## src/rtl/mdu_sequencer.sv

```systemverilog
// Iterative RV32M multiply/divide unit: radix-2 shift-add multiply and restoring divide.
// Holds the pipeline via stall while an op is in flight and pulses done with the result.
module mdu_sequencer #(
  parameter  int XLEN  = 32,
  localparam int CNT_W = $clog2(XLEN) + 1
) (
  input  logic            clk,
  input  logic            rst_n,
  input  logic            start,
  input  logic [2:0]      func3,
  input  logic [XLEN-1:0] rs1,
  input  logic [XLEN-1:0] rs2,
  input  logic            flush,
  output logic            stall,
  output logic            busy,
  output logic            done,
  output logic [XLEN-1:0] result
);

  typedef enum logic [1:0] {
    S_IDLE = 2'd0,
    S_CALC = 2'd1,
    S_FIX  = 2'd2,
    S_DONE = 2'd3
  } state_t;

  localparam logic [XLEN-1:0] MIN_NEG = {1'b1, {(XLEN-1){1'b0}}};

  state_t              r_state;
  state_t              w_next_state;
  logic                w_accept;

  logic [2:0]          r_func3;
  logic [2*XLEN-1:0]   r_prod;
  logic [XLEN-1:0]     r_opb;
  logic [XLEN-1:0]     r_rem;
  logic [XLEN-1:0]     r_quo;
  logic [XLEN-1:0]     r_result;
  logic [CNT_W-1:0]    r_cnt;
  logic                r_neg_res;
  logic                r_neg_rem;
  logic                r_busy;
  logic                r_done;

  logic                w_is_div;
  logic                w_a_signed;
  logic                w_b_signed;
  logic                w_a_neg;
  logic                w_b_neg;
  logic [XLEN-1:0]     w_a_mag;
  logic [XLEN-1:0]     w_b_mag;
  logic                w_div_zero;
  logic                w_div_ovf;
  logic                w_special;
  logic [XLEN-1:0]     w_special_val;

  logic [XLEN:0]       w_mul_sum;
  logic [XLEN:0]       w_div_shift;
  logic [XLEN:0]       w_div_diff;
  logic                w_div_ge;

  logic [2*XLEN-1:0]   w_prod_fix;
  logic [XLEN-1:0]     w_quo_fix;
  logic [XLEN-1:0]     w_rem_fix;
  logic [XLEN-1:0]     w_fix_val;

  // Operand decode on the accept cycle; MUL runs unsigned since its low half is sign-agnostic.
  assign w_is_div   = func3[2];
  assign w_a_signed = (func3 == 3'b001) || (func3 == 3'b010) ||
                      (func3 == 3'b100) || (func3 == 3'b110);
  assign w_b_signed = (func3 == 3'b001) || (func3 == 3'b100) || (func3 == 3'b110);
  assign w_a_neg    = w_a_signed & rs1[XLEN-1];
  assign w_b_neg    = w_b_signed & rs2[XLEN-1];
  assign w_a_mag    = w_a_neg ? -rs1 : rs1;
  assign w_b_mag    = w_b_neg ? -rs2 : rs2;

  assign w_div_zero = w_is_div && (rs2 == '0);
  assign w_div_ovf  = w_is_div && !func3[0] && (rs1 == MIN_NEG) && (rs2 == '1);
  assign w_special  = w_div_zero | w_div_ovf;

  always_comb begin
    w_special_val = '0;
    if (w_div_zero) begin
      w_special_val = func3[1] ? rs1 : '1;
    end else if (w_div_ovf) begin
      w_special_val = func3[1] ? '0 : rs1;
    end
  end

  // One multiply step: conditionally add into the high half, then shift the whole product right.
  assign w_mul_sum   = {1'b0, r_prod[2*XLEN-1:XLEN]} + (r_prod[0] ? {1'b0, r_opb} : '0);

  // One restoring-divide step; the remainder stays below the divisor, so bit XLEN of the difference is its sign.
  assign w_div_shift = {r_rem, r_quo[XLEN-1]};
  assign w_div_diff  = w_div_shift - {1'b0, r_opb};
  assign w_div_ge    = ~w_div_diff[XLEN];

  assign w_prod_fix  = r_neg_res ? -r_prod : r_prod;
  assign w_quo_fix   = r_neg_res ? -r_quo : r_quo;
  assign w_rem_fix   = r_neg_rem ? -r_rem : r_rem;

  always_comb begin
    w_fix_val = '0;
    case (r_func3)
      3'b000:                 w_fix_val = w_prod_fix[XLEN-1:0];
      3'b001, 3'b010, 3'b011: w_fix_val = w_prod_fix[2*XLEN-1:XLEN];
      3'b100, 3'b101:         w_fix_val = w_quo_fix;
      default:                w_fix_val = w_rem_fix;
    endcase
  end

  always_ff @(posedge clk or negedge rst_n) begin
    if (!rst_n) begin
      r_state <= S_IDLE;
    end else begin
      r_state <= w_next_state;
    end
  end

  always_comb begin
    w_next_state = r_state;
    w_accept     = 1'b0;
    case (r_state)
      S_IDLE: begin
        if (start && !flush) begin
          w_accept     = 1'b1;
          w_next_state = w_special ? S_DONE : S_CALC;
        end
      end
      S_CALC: begin
        if (r_cnt == CNT_W'(1)) begin
          w_next_state = S_FIX;
        end
      end
      S_FIX:   w_next_state = S_DONE;
      default: w_next_state = S_IDLE;
    endcase
    if (flush) begin
      w_next_state = S_IDLE;
    end
  end

  always_ff @(posedge clk or negedge rst_n) begin
    if (!rst_n) begin
      r_func3   <= '0;
      r_prod    <= '0;
      r_opb     <= '0;
      r_rem     <= '0;
      r_quo     <= '0;
      r_result  <= '0;
      r_cnt     <= '0;
      r_neg_res <= 1'b0;
      r_neg_rem <= 1'b0;
      r_busy    <= 1'b0;
      r_done    <= 1'b0;
    end else begin
      r_busy <= (w_next_state == S_CALC) || (w_next_state == S_FIX);
      r_done <= (w_next_state == S_DONE);
      case (r_state)
        S_IDLE: begin
          if (w_accept) begin
            r_func3 <= func3;
            if (w_special) begin
              r_result <= w_special_val;
            end else begin
              r_prod    <= {{XLEN{1'b0}}, w_a_mag};
              r_opb     <= w_b_mag;
              r_rem     <= '0;
              r_quo     <= w_a_mag;
              r_cnt     <= CNT_W'(XLEN);
              r_neg_res <= w_a_neg ^ w_b_neg;
              r_neg_rem <= w_a_neg;
            end
          end
        end
        S_CALC: begin
          r_cnt <= r_cnt - CNT_W'(1);
          if (r_func3[2]) begin
            r_rem <= w_div_ge ? w_div_diff[XLEN-1:0] : w_div_shift[XLEN-1:0];
            r_quo <= {r_quo[XLEN-2:0], w_div_ge};
          end else begin
            r_prod <= {w_mul_sum, r_prod[XLEN-1:1]};
          end
        end
        S_FIX: begin
          if (!flush) begin
            r_result <= w_fix_val;
          end
        end
        default: ;
      endcase
    end
  end

  assign stall  = start & ~r_done & ~flush;
  assign busy   = r_busy;
  assign done   = r_done;
  assign result = r_result;

`ifndef SYNTHESIS
  a_start_held: assert property (@(posedge clk) disable iff (!rst_n) r_busy |-> (start || flush))
    else $error("mdu_sequencer: start dropped while busy without flush");
`endif

endmodule

```

## config.mk

```make
export PLATFORM = asap7
export DESIGN_NAME = mdu_sequencer
export DESIGN_NICKNAME = d
export VERILOG_FILES = /design/src/rtl/mdu_sequencer.sv
export SDC_FILE = /design/constraint.sdc
export NUM_CORES = 1
export LEC_CHECK = 0
export ABC_AREA = 1
export BUFFER_PORTS_ARGS = -buffer_cell BUFx3_ASAP7_75t_R
export CAP_MARGIN = 20
export CORE_MARGIN = 1.5
export CORE_UTILIZATION = 55
export CORNER = BC
export CTS_BUF_LIST = BUFx16f_ASAP7_75t_R
export DETAILED_ROUTE_END_ITERATION = 8
export PLACE_DENSITY = 0.74
export SYNTH_ARGS = -nofsm -noshare
export SYNTH_HDL_FRONTEND = slang
export SYNTH_SLANG_ARGS = --single-unit
export TNS_END_PERCENT = 50
```

## constraint.sdc

```tcl
# times in ps, capacitances in fF
create_clock -name clk -period 360 [get_ports clk]
set_input_delay 54 -clock clk [delete_from_list [all_inputs] [get_ports clk]]
set_output_delay 54 -clock clk [all_outputs]
set_load 2 [all_outputs]
```

== After elaboration in Yosys (flattened, before gate mapping) ==
Cells that the tools add are included.

* Bits in registers: 207
* Memories kept: 0
* Memory bits (read-only): 0
* Latch bits: 0
* Bits in writable memories: 0
* Bits of input ports: 71
* Logic and storage cells: 117

* Muxes and demuxes: 38
* Bitwise gates (word level): 10
* Add/subtract/negate cells: 8
* Reduce and logical (&&, ||, !) cells: 26
* Divide/modulo/power cells: 0
* Shift operators: 0
* $lt $le $gt $ge: 0
* Equal/unequal tests: 23
* Multiply operators: 0

{| class="wikitable"
|+ Operators by type and width
! cell !! count
|-
| 32-bit 2-to-1 mux || 19
|-
| 64-bit 2-to-1 mux || 4
|-
| 32-bit one-hot mux with 2 select lines || 3
|-
| 32-bit negator || 4
|-
| 64-bit one-hot mux with 2 select lines || 1
|-
| 32-bit one-hot mux with 3 select lines || 1
|-
| 32-bit == test (second input constant) || 2
|-
| 64-bit negator || 1
|-
| 32-bit by 32-bit adder with 33-bit output || 1
|-
| 33-bit by 32-bit subtractor with 33-bit output || 1
|-
| 32-bit logical NOT || 1
|-
| 3-bit == test (second input constant) || 4
|-
| 6-bit 2-to-1 mux || 2
|-
| 2-bit != test (second input constant) || 6
|-
| 6-bit one-hot mux with 2 select lines || 1
|-
| 4-bit AND reduction || 3
|-
| 3-bit by 2-bit == test with 1-bit output (second input constant) || 3
|-
| 2-bit 2-to-1 mux || 4
|-
| 2-bit == test (second input constant) || 3
|-
| 3-bit by 1-bit == test with 1-bit output (second input constant) || 2
|-
| 6-bit by 1-bit == test with 1-bit output (second input constant) || 1
|-
| 1-bit logical OR || 6
|-
| 2-bit one-hot mux with 3 select lines || 1
|-
| 3-bit AND reduction || 2
|-
| 15 further kinds || 29
|}

== Depth between registers and ports, before layout ==
Gate-level depths: netlist of the first run.

* Word-level depth: 11
* Gate-level depth with buffers: 15
* Mapped depth without buffers: 14

== Worst setup path after synthesis of the first run ==
No wires, ideal clock.

* Kind: register -> register
* Start point: register r_prod[0]
* End point: register r_prod[53]
* Stages on the path, launching flop included: 16
* Setup time: 15.0 ps
* Data arrival time: 277.0 ps
* Setup slack: 68.0 ps
* Buffers on the path: 2
* Cell sequence: DFFASRHQNx1 -> BUFx3 -> BUFx3 -> NOR2x1 -> NAND2x1 -> INVx1 -> FAx1 -> INVx1 -> AND3x1 -> OAI21x1 -> INVx1 -> NAND2x1 -> AOI21x1 -> OA21x2 -> OAI21x1 -> NAND2x1

* Longest elaborated chain between the ends: 4

{| class="wikitable"
|+ Ends and longest elaborated chain
! item !! RTL line !! RTL
|-
| start, declared || 34 || <nowiki>logic [2*XLEN-1:0] r_prod;</nowiki>
|-
| start signal, assigned || 166 || <nowiki>r_prod <= {{XLEN{1'b0}}, w_a_mag};</nowiki>
|-
| start signal, assigned || 182 || <nowiki>r_prod <= {w_mul_sum, r_prod[XLEN-1:1]};</nowiki>
|-
| 32-bit 2-to-1 mux || 91 || <nowiki>assign w_mul_sum = {1'b0, r_prod[2*XLEN-1:XLEN]} + (r_prod[0] ? {1'b0, r_opb} : '0);</nowiki>
|-
| 32-bit by 32-bit adder with 33-bit output || 91 ||
|-
| 64-bit 2-to-1 mux || 178 || <nowiki>if (r_func3[2]) begin</nowiki>
|-
| 64-bit one-hot mux with 2 select lines || 159 || <nowiki>case (r_state)</nowiki>
|}

Every way passes these cells. The select of a mux whose other input is x is not followed.
A chain may end at the register's enable or synchronous reset.

== Final worst setup path of the first run ==
* Start point: register r_quo[31]
* End point: register r_rem[27]

* Longest elaborated chain between the ends: 4

{| class="wikitable"
|+ Ends and longest elaborated chain
! item !! RTL line !! RTL
|-
| start, declared || 37 || <nowiki>logic [XLEN-1:0] r_quo;</nowiki>
|-
| start signal, assigned || 169 || <nowiki>r_quo <= w_a_mag;</nowiki>
|-
| start signal, assigned || 180 || <nowiki>r_quo <= {r_quo[XLEN-2:0], w_div_ge};</nowiki>
|-
| 33-bit by 32-bit subtractor with 33-bit output || 95 || <nowiki>assign w_div_diff = w_div_shift - {1'b0, r_opb};</nowiki>
|-
| 32-bit 2-to-1 mux || 179 || <nowiki>r_rem <= w_div_ge ? w_div_diff[XLEN-1:0] : w_div_shift[XLEN-1:0];</nowiki>
|-
| 32-bit 2-to-1 mux || 178 ||
|-
| 32-bit one-hot mux with 2 select lines || 159 ||
|-
| end signal, assigned || 179 ||
|-
| end, declared || 36 || <nowiki>logic [XLEN-1:0] r_rem;</nowiki>
|}

Every way passes these cells. The select of a mux whose other input is x is not followed.

==> impl_results.md, run 1 <==
* Status: completed
* Worst EP required at ~400 ps
* Hold/Removal Path Class: in -> reg
* WL M2 at 3.36 mm
* Buf+Inv Stages, Crit Path at 2
* Synthesis-stage register bit count at slightly above 200
* Power per unit of standard cell area at just under 20000 nW/um2
* Worst Skew at about 7.1 ps
* Via count of the first global-routing pass at about 26000
* Core Rows at 94
* Worst Hold End: result[14]
* Die width at 28.6 um
* Quantity of gates resized following cts at 0
* Dpl cell area at between 300 and 400 um2
* Setup slack after layout at between 30 and 40 ps
* Mapped Area at around 360 um2
* Async SR Flop Fraction at 100%
* Worst-margin pin slew at 241 ps
* Clock Path Buffers at 3
* Worst setup slack before clock tree synthesis at 26.4 ps
* Mean Syn Cell Area at approximately 0.11 um2
* Hold-fix buffer count after cts at 0
* N_diodes at 0
* Final Core Density at 59.6%
* Final Slew Violations at 0
* Setup repair after global routing missed its margin: no
* Number of cells produced by synthesis at about 3200
* Sequential area share after synthesis at 21.7%
* Fmax at just over 3000 MHz
* Total of endpoints with negative setup slack in the final report at 0
* Uppermost routed layer: M6
* Total number of cells along the worst setup path at 13
* Global-route wire length before repair at 15.1 mm
* Top-level port count at roughly 110
* Instance count along the most critical hold path at 3
* Commonest cells in the netlist: NOR2x1 (462), NAND2x1 (450), INVx1 (398)
* Final std cell area, no fill at around 390 um2
* Final ANT Viol Nets at 0
* Maximum resistive drop on vdd at ~8000 uV
* Final worst-path cycle share at 91.6%
* Post-layout min period at 330 ps
* Floorplan die height at 28.6 um
* Number of nets in the layout at approximately 3500
* Slowest stage cell on the critical path: DFFASRHQNx1
* Critical path's largest stage delay at between 50 and 60 ps
* Post-CTS clock slew at the launch and capture registers of the worst setup and hold paths at approximately 16 ps
* Overall fraction of global-route tracks in use at around 15%
* Cell taking the most area after synthesis: DFFASRHQNx1
* Initial cell density of the core at 55.6%
* Setup TNS at 0 ps
* Max-cap check violation count at 0
* Maximum number of pins on one net before global-route repair at 61
* Post-synthesis cell type count at 39
* First-iteration detailed-routing DRC count at 553
* FF-to-FF Start: r_quo[31]
* Top cells by area, synth: DFFASRHQNx1 (22%), NOR2x1 (11%), OAI21x1 (11%)
* Max transition margin at about a quarter
* DRT Wirelength at slightly above 10 mm
* Via/cell ratio at around 8.0
* Critical Path Sink Type: register
* Gr ovfl total at 0
* Routed wire length on M3 at around 5.2 mm
* YS warnings at 1
* Yosys top cell area share at a little over a fifth
* WL per Instance at roughly 2.8 um
* Detailed placement HPWL at between 8 and 9 mm
* Cell at the root of the clock tree: BUFx16f
* Drt first pass iters at 4
* Worst R2R Setup Slack at 30 ps
* CTS buffer count at 14
* Remaining DRCs at 0
* WHS at approximately 8 ps
* Final weighted congestion in routability-driven placement at approximately 0.69
* Crit-path max FO at 20
* Deepest level of the CTS H-tree at 1
* Primary FF master, synth: DFFASRHQNx1
* Clock latency on the worst-skew pair at between 60 and 70 ps
* Sort of element at the start of the critical path: register
* Share of layout cells above drive strength 1 at between 10% and 20%
* Hold Violations, Final at 0
* Total of buffers placed on input and output ports at around 110
* Final-layout fill cell count at approximately 3600
* Worst-case reg-to-reg path depth at 13
* Post-CTS Setup Repair Bufs at 0
* Leakage power at 0.230 uW
* Critical Path AT at between 300 and 400 ps
* M4 layer wire length in the routed design at around 1.3 mm
* Min-Delay Startpoint: rs1[14]
* Capture point of the worst reg-to-reg path: r_rem[27]
* Via count at 29400
* CTS Sinks at 207
* CP cell instances: INVx1 > NOR2x1 > FAx1 > NAND2x1 > AOI21x1 > NAND2x1 > AOI21x1 > OAI21x1 > NAND2x1 > XOR2x2 > BUFx6f > NOR2x1 > OAI21x1
* Die outline area at roughly 820 um2
* Area of the core at between 600 and 700 um2
* Gate family responsible for the most delay along the worst path: simple AND/OR/NAND/NOR gates
* Area added between synthesis and finish at 7.14%
* Critical path start-end classification: reg -> reg
* CTS tree: built
* Cell seen most often among critical-path stages: NAND2x1
* Most used standard cell by instance count after synthesis: NOR2x1
metal layers:
metal | track usage (%) | vias up
M5 | 4.02 | 4
M6 | 0 | 0
M7 | 0 | -
M2 | 32.5 | 16300
M3 | 31.4 | 2265
M1 | - | 10600
M4 | 3.41 | 234
stage by stage:
step                instances  power, uW
floorplan                3417       6030
global placement         3666       6650
detailed placement       3666       6700
CTS                      3690       7450
global route             3691       7710
finish                   3691       7530
logic make-up (layout without fill, tap and decap cells):
group	after synthesis	in the layout	synth area share, %
other	1	207	0.0121
AO/OA/AOI/OAI	960	960	29.4
flip-flops	207	207	21.7
buffers and inverters	555	593	8.06
adder cells (fa/ha/maj)	5	5	0.222
XOR/XNOR	132	132	5.86
AND/OR/NAND/NOR	1351	1351	34.7
layout make-up:
class | count | area (um2) | area share [%]
multi-input combinational | 2448 | 254 | 65.5
tie | 207 | 9.05 | 2.34
clock buffer | 14 | 4.49 | 1.16
timing repair buffer | 169 | 15.6 | 4.03
inverter | 400 | 17.6 | 4.54
tap | 236 | 6.88 | 1.78
sequential | 207 | 78.5 | 20.3
clock inverter | 10 | 1.37 | 0.354
power by group:
part,switching (uW),internal [uW],leakage (uW)
combinational,3100,2060,0.202
sequential,501,1110,0.0234
clock,377,376,0.00534
total,3980,3550,0.230
flip-flops by register name, indices dropped and copies added (netlist names):
| signal | cells |
|---|---|
| r_prod | 64 |
| r_opb | 32 |
| r_quo | 32 |
| r_rem | 32 |
| result | 32 |
| r_cnt | 6 |
| r_func3 | 3 |
| r_state | 2 |
| busy | 1 |
| done | 1 |
| r_neg_rem | 1 |
| r_neg_res | 1 |
layout by cell type, fill, tap and decap left out, types with 6 or more instances in the layout:
master,n
OAI22x1,37
NOR2x1,462
OR3x1,10
AOI21x1,266
AND3x1,87
NAND2x1,450
INVx1,396
BUFx6f,14
DFFASRHQNx1,207
XNOR2x2,54
OAI21x1,338
OA211x2,6
XOR2x2,78
OR2x2,24
BUFx16f,14
OA21x2,93
AND4x1,29
NAND3x1,40
AND2x2,189
AO21x1,207
NOR3x1,26
TIEHIx1,207
OR4x1,18
BUFx3,153
worst max path at each step:
stage / slack (ps) / from / end
5_1_grt: 23 / r_prod[0] / r_prod[63]
2_1_floorplan: 68 / r_prod[0] / r_prod[53]
3_3_place_gp: 29 / rs2[1] / r_quo[27]
4_1_cts: 38 / r_quo[31] / r_rem[27]
6_report: 30 / r_quo[31] / r_rem[27]
3_5_place_dp: 26 / rs2[1] / r_quo[25]
worst reg2reg max path, stage delays in order (launching register included):
cell and delay (ps):
DFFASRHQNx1 57, INVx1 24, NOR2x1 19, FAx1 24, NAND2x1 20, AOI21x1 15, NAND2x1 18, AOI21x1 14
OAI21x1 14, NAND2x1 11, XOR2x2 36, BUFx6f 25, NOR2x1 25, OAI21x1 12
Power figures use the tool's default switching activity.
==> run 2, diff against run 1 <==
CORE_ASPECT_RATIO = 1.2   (was unset)
==> impl_results.md, run 2 (same netlist as run 1, synthesis figures left out) <==
* Deepest level of the CTS H-tree at 1 (unchanged)
* Global-route layer with the greatest usage: M3
* GR Layer Usage M4 at 3.08% (-0.32 points)
* Core Rows at 103 (+9.6%)
* Critical path start-end classification: reg -> reg
* Power per unit of standard cell area at 19500 nW/um2 (+0.18%)
* Max transition margin at 33.9% (+9.4 points)
* Clock Path Buffers at 3 (unchanged)
* Initial cell density of the core at 55.6% (about the same)
* Total of buffers placed on input and output ports at 105 (unchanged)
* Detailed placement HPWL at 8.66 mm (+0.74%)
* Crit-path max FO at 15 (-25%)
* Post-CTS clock slew at the launch and capture registers of the worst setup and hold paths at 12 ps (-4 ps)
* Status: completed
* Post-CTS Setup Repair Bufs at 0 (unchanged)
* CTS Sinks at 207 (unchanged)
* Final-layout fill cell count at 3523 (-2.0%)
* Overall fraction of global-route tracks in use at 14.8% (+0.12 points)
* Top-level port count at 106 (unchanged)
* Total of endpoints with negative setup slack in the final report at 0 (unchanged)
* Worst EP required at 403 ps (+3 ps)
* M3 demand-to-capacity share in global routing at 33.4% (+2.0 points)
* Sort of element at the start of the critical path: register
* FF-to-FF Start: r_quo[31]
* Min-Delay Startpoint: flush
* Quantity of gates resized following cts at 0 (unchanged)
* Max-cap check violation count at 0 (unchanged)
* Placed Cells at 3637 (-0.79%)
* Final weighted congestion in routability-driven placement at 0.653 (-5.8%)
* Worst-case reg-to-reg path depth at 13 (unchanged)
* Flip-flop count of the largest register, all copies and words added at 64 (unchanged)
* Post-layout min period at 330 ps (+0.659 ps)
* Critical Path AT at 374 ps (+3 ps)
* Die outline area at 820 um2 (about the same)
* Via/cell ratio at 7.88 (-1.0%)
* Leading cell type in the layout, fill and taps excluded: NOR2x1
* Final std cell area, no fill at 386 um2 (-0.27%)
* Number of nets in the layout at 3520 (unchanged)
* Floorplan die height at 31.1 um (+8.5%)
* Hold-fix buffer count after cts at 0 (unchanged)
* N_diodes at 0 (unchanged)
* Instance count along the most critical hold path at 2 (-1)
* Largest register by flop count: r_prod
* Via count at 28800 (-1.9%)
* WL per Instance at 2.82 um (+0.49%)
* Worst Hold End: r_state[0]
* Maximum number of pins on one net before global-route repair at 70 (+15%)
* Worst Skew at 7.44 ps (+0.336 ps)
* Clock latency on the worst-skew pair at 60 ps (about the same)
* Cell at the root of the clock tree: BUFx16f
* Final worst-path cycle share at 91.8% (+0.18 points)
* Die width at 26.4 um (-7.8%)
* Area added between synthesis and finish at 6.85%
* Leading cell types in the layout, fill and taps excluded: NOR2x1 (462), NAND2x1 (450), INVx1 (398)
* First-iteration detailed-routing DRC count at 541 (-2.2%)
* Global-route wire length before repair at 15.2 mm (+0.32%)
* Hold/Removal Path Class: in -> reg
* Dpl cell area at 380 um2 (-0.16%)
* Worst R2R Setup Slack at 30 ps (about the same)
* GR Util M2 at 30.0% (-2.5 points)
* CTS buffer count at 14 (unchanged)
* Final Slew Violations at 0 (unchanged)
* DRT Wirelength at 10.3 mm (-0.39%)
* CTS tree: built
* Critical Path Sink Type: register
* Via count of the first global-routing pass at 25900 (+0.36%)
* Remaining DRCs at 0 (unchanged)
* Worst-margin pin slew at 211 ps (-30.0 ps)
* Area of the core at 650 um2 (about the same)
* Leakage power at 0.230 uW (about the same)
* Fmax at 3030 MHz (-0.20%)
* Gr ovfl total at 0 (unchanged)
* Setup repair after global routing missed its margin: no
* Share of layout cells above drive strength 1 at 18.9% (-0.10 points)
* Drt first pass iters at 4 (unchanged)
* Capture point of the worst reg-to-reg path: r_rem[1]
* Setup TNS at 0 ps (unchanged)
* Final ANT Viol Nets at 0 (unchanged)
* Maximum resistive drop on vdd at 7810 uV (-2.8%)
* Post-layout power at 7520 uW (about the same)
* Hold Violations, Final at 0 (unchanged)
* Final standard cell count with taps included and fillers excluded at 3659 (-0.87%)
==> run 2: stage by stage <==
step / hold WS (ps) / setup slack (ps) / util [%]
final: 11.0 / 29.5 / 59.4
after CTS: 4.57 / 28.6 / 59.4
after global placement: 47.9 / 33.8 / 58.5
after floorplan: 37.1 / 68.0 / -
after detailed placement: 48.0 / 30.9 / 58.5
after global routing: 9.13 / 14.7 / 59.4
==> run 2: worst max-delay path by stage <==
stage,startpoint,endpoint,slack (ps),depth (start not counted)
final,r_quo[31],r_rem[1],30,13
after CTS,r_quo[31],r_rem[17],29,13
after global routing,r_quo[31],r_rem[18],15,13
after detailed placement,r_quo[31],r_rem[2],31,13
after floorplan,r_prod[0],r_prod[53],68,15
after global placement,r_quo[31],r_rem[1],34,13
==> run 2: cell type report <==
cell class	instances	area, um2	area share [%]
Clock buffer	15	4.81	1.25
Clock inverter	7	0.700	0.181
Inverter	400	17.6	4.55
Multi-Input combinational cell	2448	254	65.7
Sequential cell	207	78.5	20.3
Tap cell	206	6.01	1.56
Tie cell	207	9.05	2.35
Timing Repair Buffer	169	15.8	4.09
==> run 2: critical path: stages, from the launching register on <==
cell and delay [ps]:
DFFASRHQNx1 58, INVx1 21, NOR2x1 17, FAx1 23, NAND2x1 19, AOI21x1 14, NAND2x1 19, AOI21x1 14
OAI21x1 13, NAND2x1 11, XOR2x2 49, BUFx6f 27, NOR2x1 13, OAI21x1 11
==> run 2: layer usage <==
layer  part of all wire [%]  vias to the layer above  routed length, um
M6                    0.019                        2                  2
M5                      5.4                        6                555
M4                       11                      253               1120
M2                       31                    16000               3190
M3                       53                     1989               5460
M1                        -                    10600                  -
M7                        0                        -                  0
==> run 2: power breakdown <==
group	total [uW]	switching (uW)	internal [uW]	leakage (uW)
Clock	741	350	390	0.00526
Combinational	5200	3120	2080	0.202
Sequential	1580	471	1110	0.0234
==> run 3, diff against run 2 <==
ABC_AREA = unset   (was 1)
PLACE_DENSITY = 0.75   (was 0.74)
==> impl_results.md, run 3 <==
* Flip-flop count of the largest register, all copies and words added at 64 (unchanged)
* Post-layout min period at 360 ps (+30.0 ps)
* Switching Share at 40.6% (-12 points)
* Power per unit of standard cell area at 15900 nW/um2 (-18%)
* Register Area at 78.5 um2 (unchanged)
* Most used standard cell by instance count after synthesis: AO21x1
* Initial cell density of the core at 55.7% (+0.16 points)
* Number of cells produced by synthesis at 2327 (-28%)
* Post-CTS clock slew at the launch and capture registers of the worst setup and hold paths at 13 ps (about the same)
* Core Rows at 94 (-8.7%)
* Leading cell type in the layout, fill and taps excluded: BUFx3
* CTS buffer count at 13 (-1)
* Hold/Removal Path Class: in -> async
* Die width at 24.4 um (-7.6%)
* Area added between synthesis and finish at 10.3%
* Final ANT Viol Nets at 0 (unchanged)
* Remaining DRCs at 0 (unchanged)
* Clock latency on the worst-skew pair at 57 ps (-3 ps)
* Overall fraction of global-route tracks in use at 12.8% (-2.1 points)
* Clock Path Buffers at 3 (unchanged)
* Critical Path Sink Type: register
* Max transition margin at 44.5% (+11 points)
* Fmax at 2770 MHz (-8.3%)
* YS warnings at 1 (unchanged)
* Top-level port count at 106 (unchanged)
* Hold-fix buffer count after cts at 0 (unchanged)
* P_sw at 2150 uW (-45%)
* Final worst-path cycle share at 100% (+8.3 points)
* CTS Sinks at 207 (unchanged)
* Max-cap check violation count at 0 (unchanged)
* Leakage power at 0.213 uW (-7.7%)
* Detailed placement HPWL at 6.14 mm (-29%)
* Final-layout fill cell count at 2840 (-19%)
* Worst EP required at 399 ps (-4 ps)
* Post-synthesis cell type count at 42 (+7.7%)
* Area of the core at 541 um2 (-17%)
* Footprint of the multi-input gates at 202 um2 (-20%)
* Setup slack after layout at -0.459 ps (-30.0 ps)
* FF-to-FF Start: r_prod[0]
* Floorplan die height at 28.7 um (-7.8%)
* Comb pwr share at 62.7% (-6.4 points)
* Async SR Flop Fraction at 100% (unchanged)
* Final weighted congestion in routability-driven placement at 0.618 (-5.4%)
* Total of endpoints with negative setup slack in the final report at 1 (+1)
* Sequential area share after synthesis at 26.0% (+4.3 points)
* Setup TNS at -0.459 ps (-0.459 ps)
* Commonest cells in the netlist: AO21x1 (214), DFFASRHQNx1 (207), XNOR2x2 (200)
* Drt first pass iters at 6 (+2)
* Internal Dissipation at 3150 uW (-12%)
* Synthesis-stage register bit count at 207 (unchanged)
* Final std cell area, no fill at 333 um2 (-14%)
* Portion of total power attributed to the clock network at 12.9% (+3.1 points)
* Startpoint of the most critical setup path: r_prod[0]
* Setup repair after global routing missed its margin: no
* Number of nets in the layout at 2709 (-23%)
* Yosys top cell area share at 26.0% (+4.3 points)
* Crit-path max FO at 50 (+35)
* Mapped Area at 302 um2 (-16%)
* Share of layout cells above drive strength 1 at 41.2% (+22 points)
* Via/cell ratio at 8.60 (+9.1%)
* Worst-margin pin slew at 178 ps (-33.8 ps)
* Final Slew Violations at 0 (unchanged)
* Mean Syn Cell Area at 0.130 um2 (+15%)
* CTS tree: built
* WL per Instance at 2.73 um (-3.1%)
* N_diodes at 0 (unchanged)
* Cell at the root of the clock tree: BUFx16f
* Worst Skew at 7.35 ps (-0.0894 ps)
* Via count of the first global-routing pass at 21400 (-17%)
* Leading cell types in the layout, fill and taps excluded: BUFx3 (263), AO21x1 (213), DFFASRHQNx1 (207), TIEHIx1 (207), XNOR2x2 (200)
* Cell taking the most area after synthesis: DFFASRHQNx1
* Gr ovfl total at 0 (unchanged)
* DRT Wirelength at 7.74 mm (-25%)
* Maximum resistive drop on vdd at 7780 uV (-0.35%)
* Dpl cell area at 328 um2 (-14%)
* Critical path start-end classification: reg -> reg
* Failing checks: negative setup slack
* Hold Violations, Final at 0 (unchanged)
* First-iteration detailed-routing DRC count at 697 (+29%)
* Sort of element at the start of the critical path: register
* Via count at 24300 (-16%)
* Worst R2R Setup Slack at -0.5 ps (-30 ps)
* Top cells by area, synth: DFFASRHQNx1 (26%), XNOR2x2 (11%), AO21x1 (6.2%)
* Die outline area at 698 um2 (-15%)
* Worst setup slack before clock tree synthesis at -8.52 ps (-39.4 ps)
* Status: finished with violations
* Total of buffers placed on input and output ports at 105 (unchanged)
* Deepest level of the CTS H-tree at 1 (unchanged)
* Global-route wire length before repair at 11.6 mm (-24%)
* Primary FF master, synth: DFFASRHQNx1
* Sequential share of power at 24.5% (+3.5 points)
* Largest register by flop count: r_prod
* Critical Path AT at 399 ps (+26 ps)
* Maximum number of pins on one net before global-route repair at 57 (-19%)
-- run 3: changes by cell type in the layout (fill, tap and decap cells not counted), sizes merged, moves of 115 or more --
cell   before  now
NOR2      467   84
NAND2     453   77
INV       406  143
OAI21     338   83
AOI21     266   60
XNOR2      54  200
BUF       184  299
-- run 3: area by class of cell --
type,instances,share of cell area [%]
clock buffer,13,1.25
clock inverter,9,0.219
inverter,134,1.76
multi-input combinational,1787,60.9
sequential,207,23.6
tap,188,1.65
tie,207,2.72
timing repair buffer,286,7.91
-- run 3: metrics by stage --
| stage | util, % | std cells | total power (uW) | hold slack [ps] |
|---|---|---|---|---|
| after global routing | 61.4 | 2831 | 5440 | 9.58 |
| after floorplan | - | 2533 | 4110 | 37.1 |
| after detailed placement | 60.5 | 2808 | 4590 | 41.4 |
| final | 61.4 | 2831 | 5300 | 12.7 |
| after global placement | 60.5 | 2808 | 4550 | 41.6 |
| after CTS | 61.4 | 2830 | 5270 | 8.71 |
-- run 3: worst paths after layout --
check / end / cells past startpoint
worst max-delay path: r_prod[58] / 12
worst min-delay path: result[3] / 1
worst max register to register: r_prod[58] / 12
worst min register to register: r_quo[11] / 1
max in group asynchronous: r_opb[13] / 2
min in group clk: r_func3[0] / 2
-- run 3: logic make-up after synthesis --
group | count (synthesis) | synth area share, %
xor+xnor | 284 | 15.1
flops | 207 | 26.0
compound gates | 768 | 29.1
simple gates | 695 | 21.1
other cells | 1 | 0.0145
buf+inv | 332 | 6.87
fa+ha+maj | 40 | 1.79
-- run 3: power by group through the flow --
stage,clock network (uW),registers [uW],logic (uW)
2_1_floorplan,0,1170,2940
3_3_place_gp,0,1300,3250
3_5_place_dp,0,1310,3280
4_1_cts,685,1290,3290
5_1_grt,709,1310,3420
6_report,683,1300,3320
-- run 3: per-layer routing --
metal  part of all wire (%)  wire [um]  vias to the layer above  GRT usage (%)
M6                    0.026          2                        0              0
M3                       51       3980                     1866           27.8
M2                       32       2510                    13500           29.2
M7                        0          0                        -              0
M5                      2.9        222                        6           2.58
M4                       13       1020                      157           2.23
M1                        -          -                     8772              -
-- run 3: critical path, cell delays in order, from the launching register on --
cell         delay (ps)
DFFASRHQNx1          43
BUFx3                24
BUFx6f               25
NOR2x1               28
XNOR2x2              31
OA31x2               17
OR4x1                26
OA33x2               30
NAND2x1              14
AO21x1               24
AO21x1               19
XNOR2x2              26
OAI22x1              11
-- run 3: repair_timing --
action	in CTS	in global routing
gates resized for setup	0	0
setup buffers	0	1
setup endpoints to repair	0	8
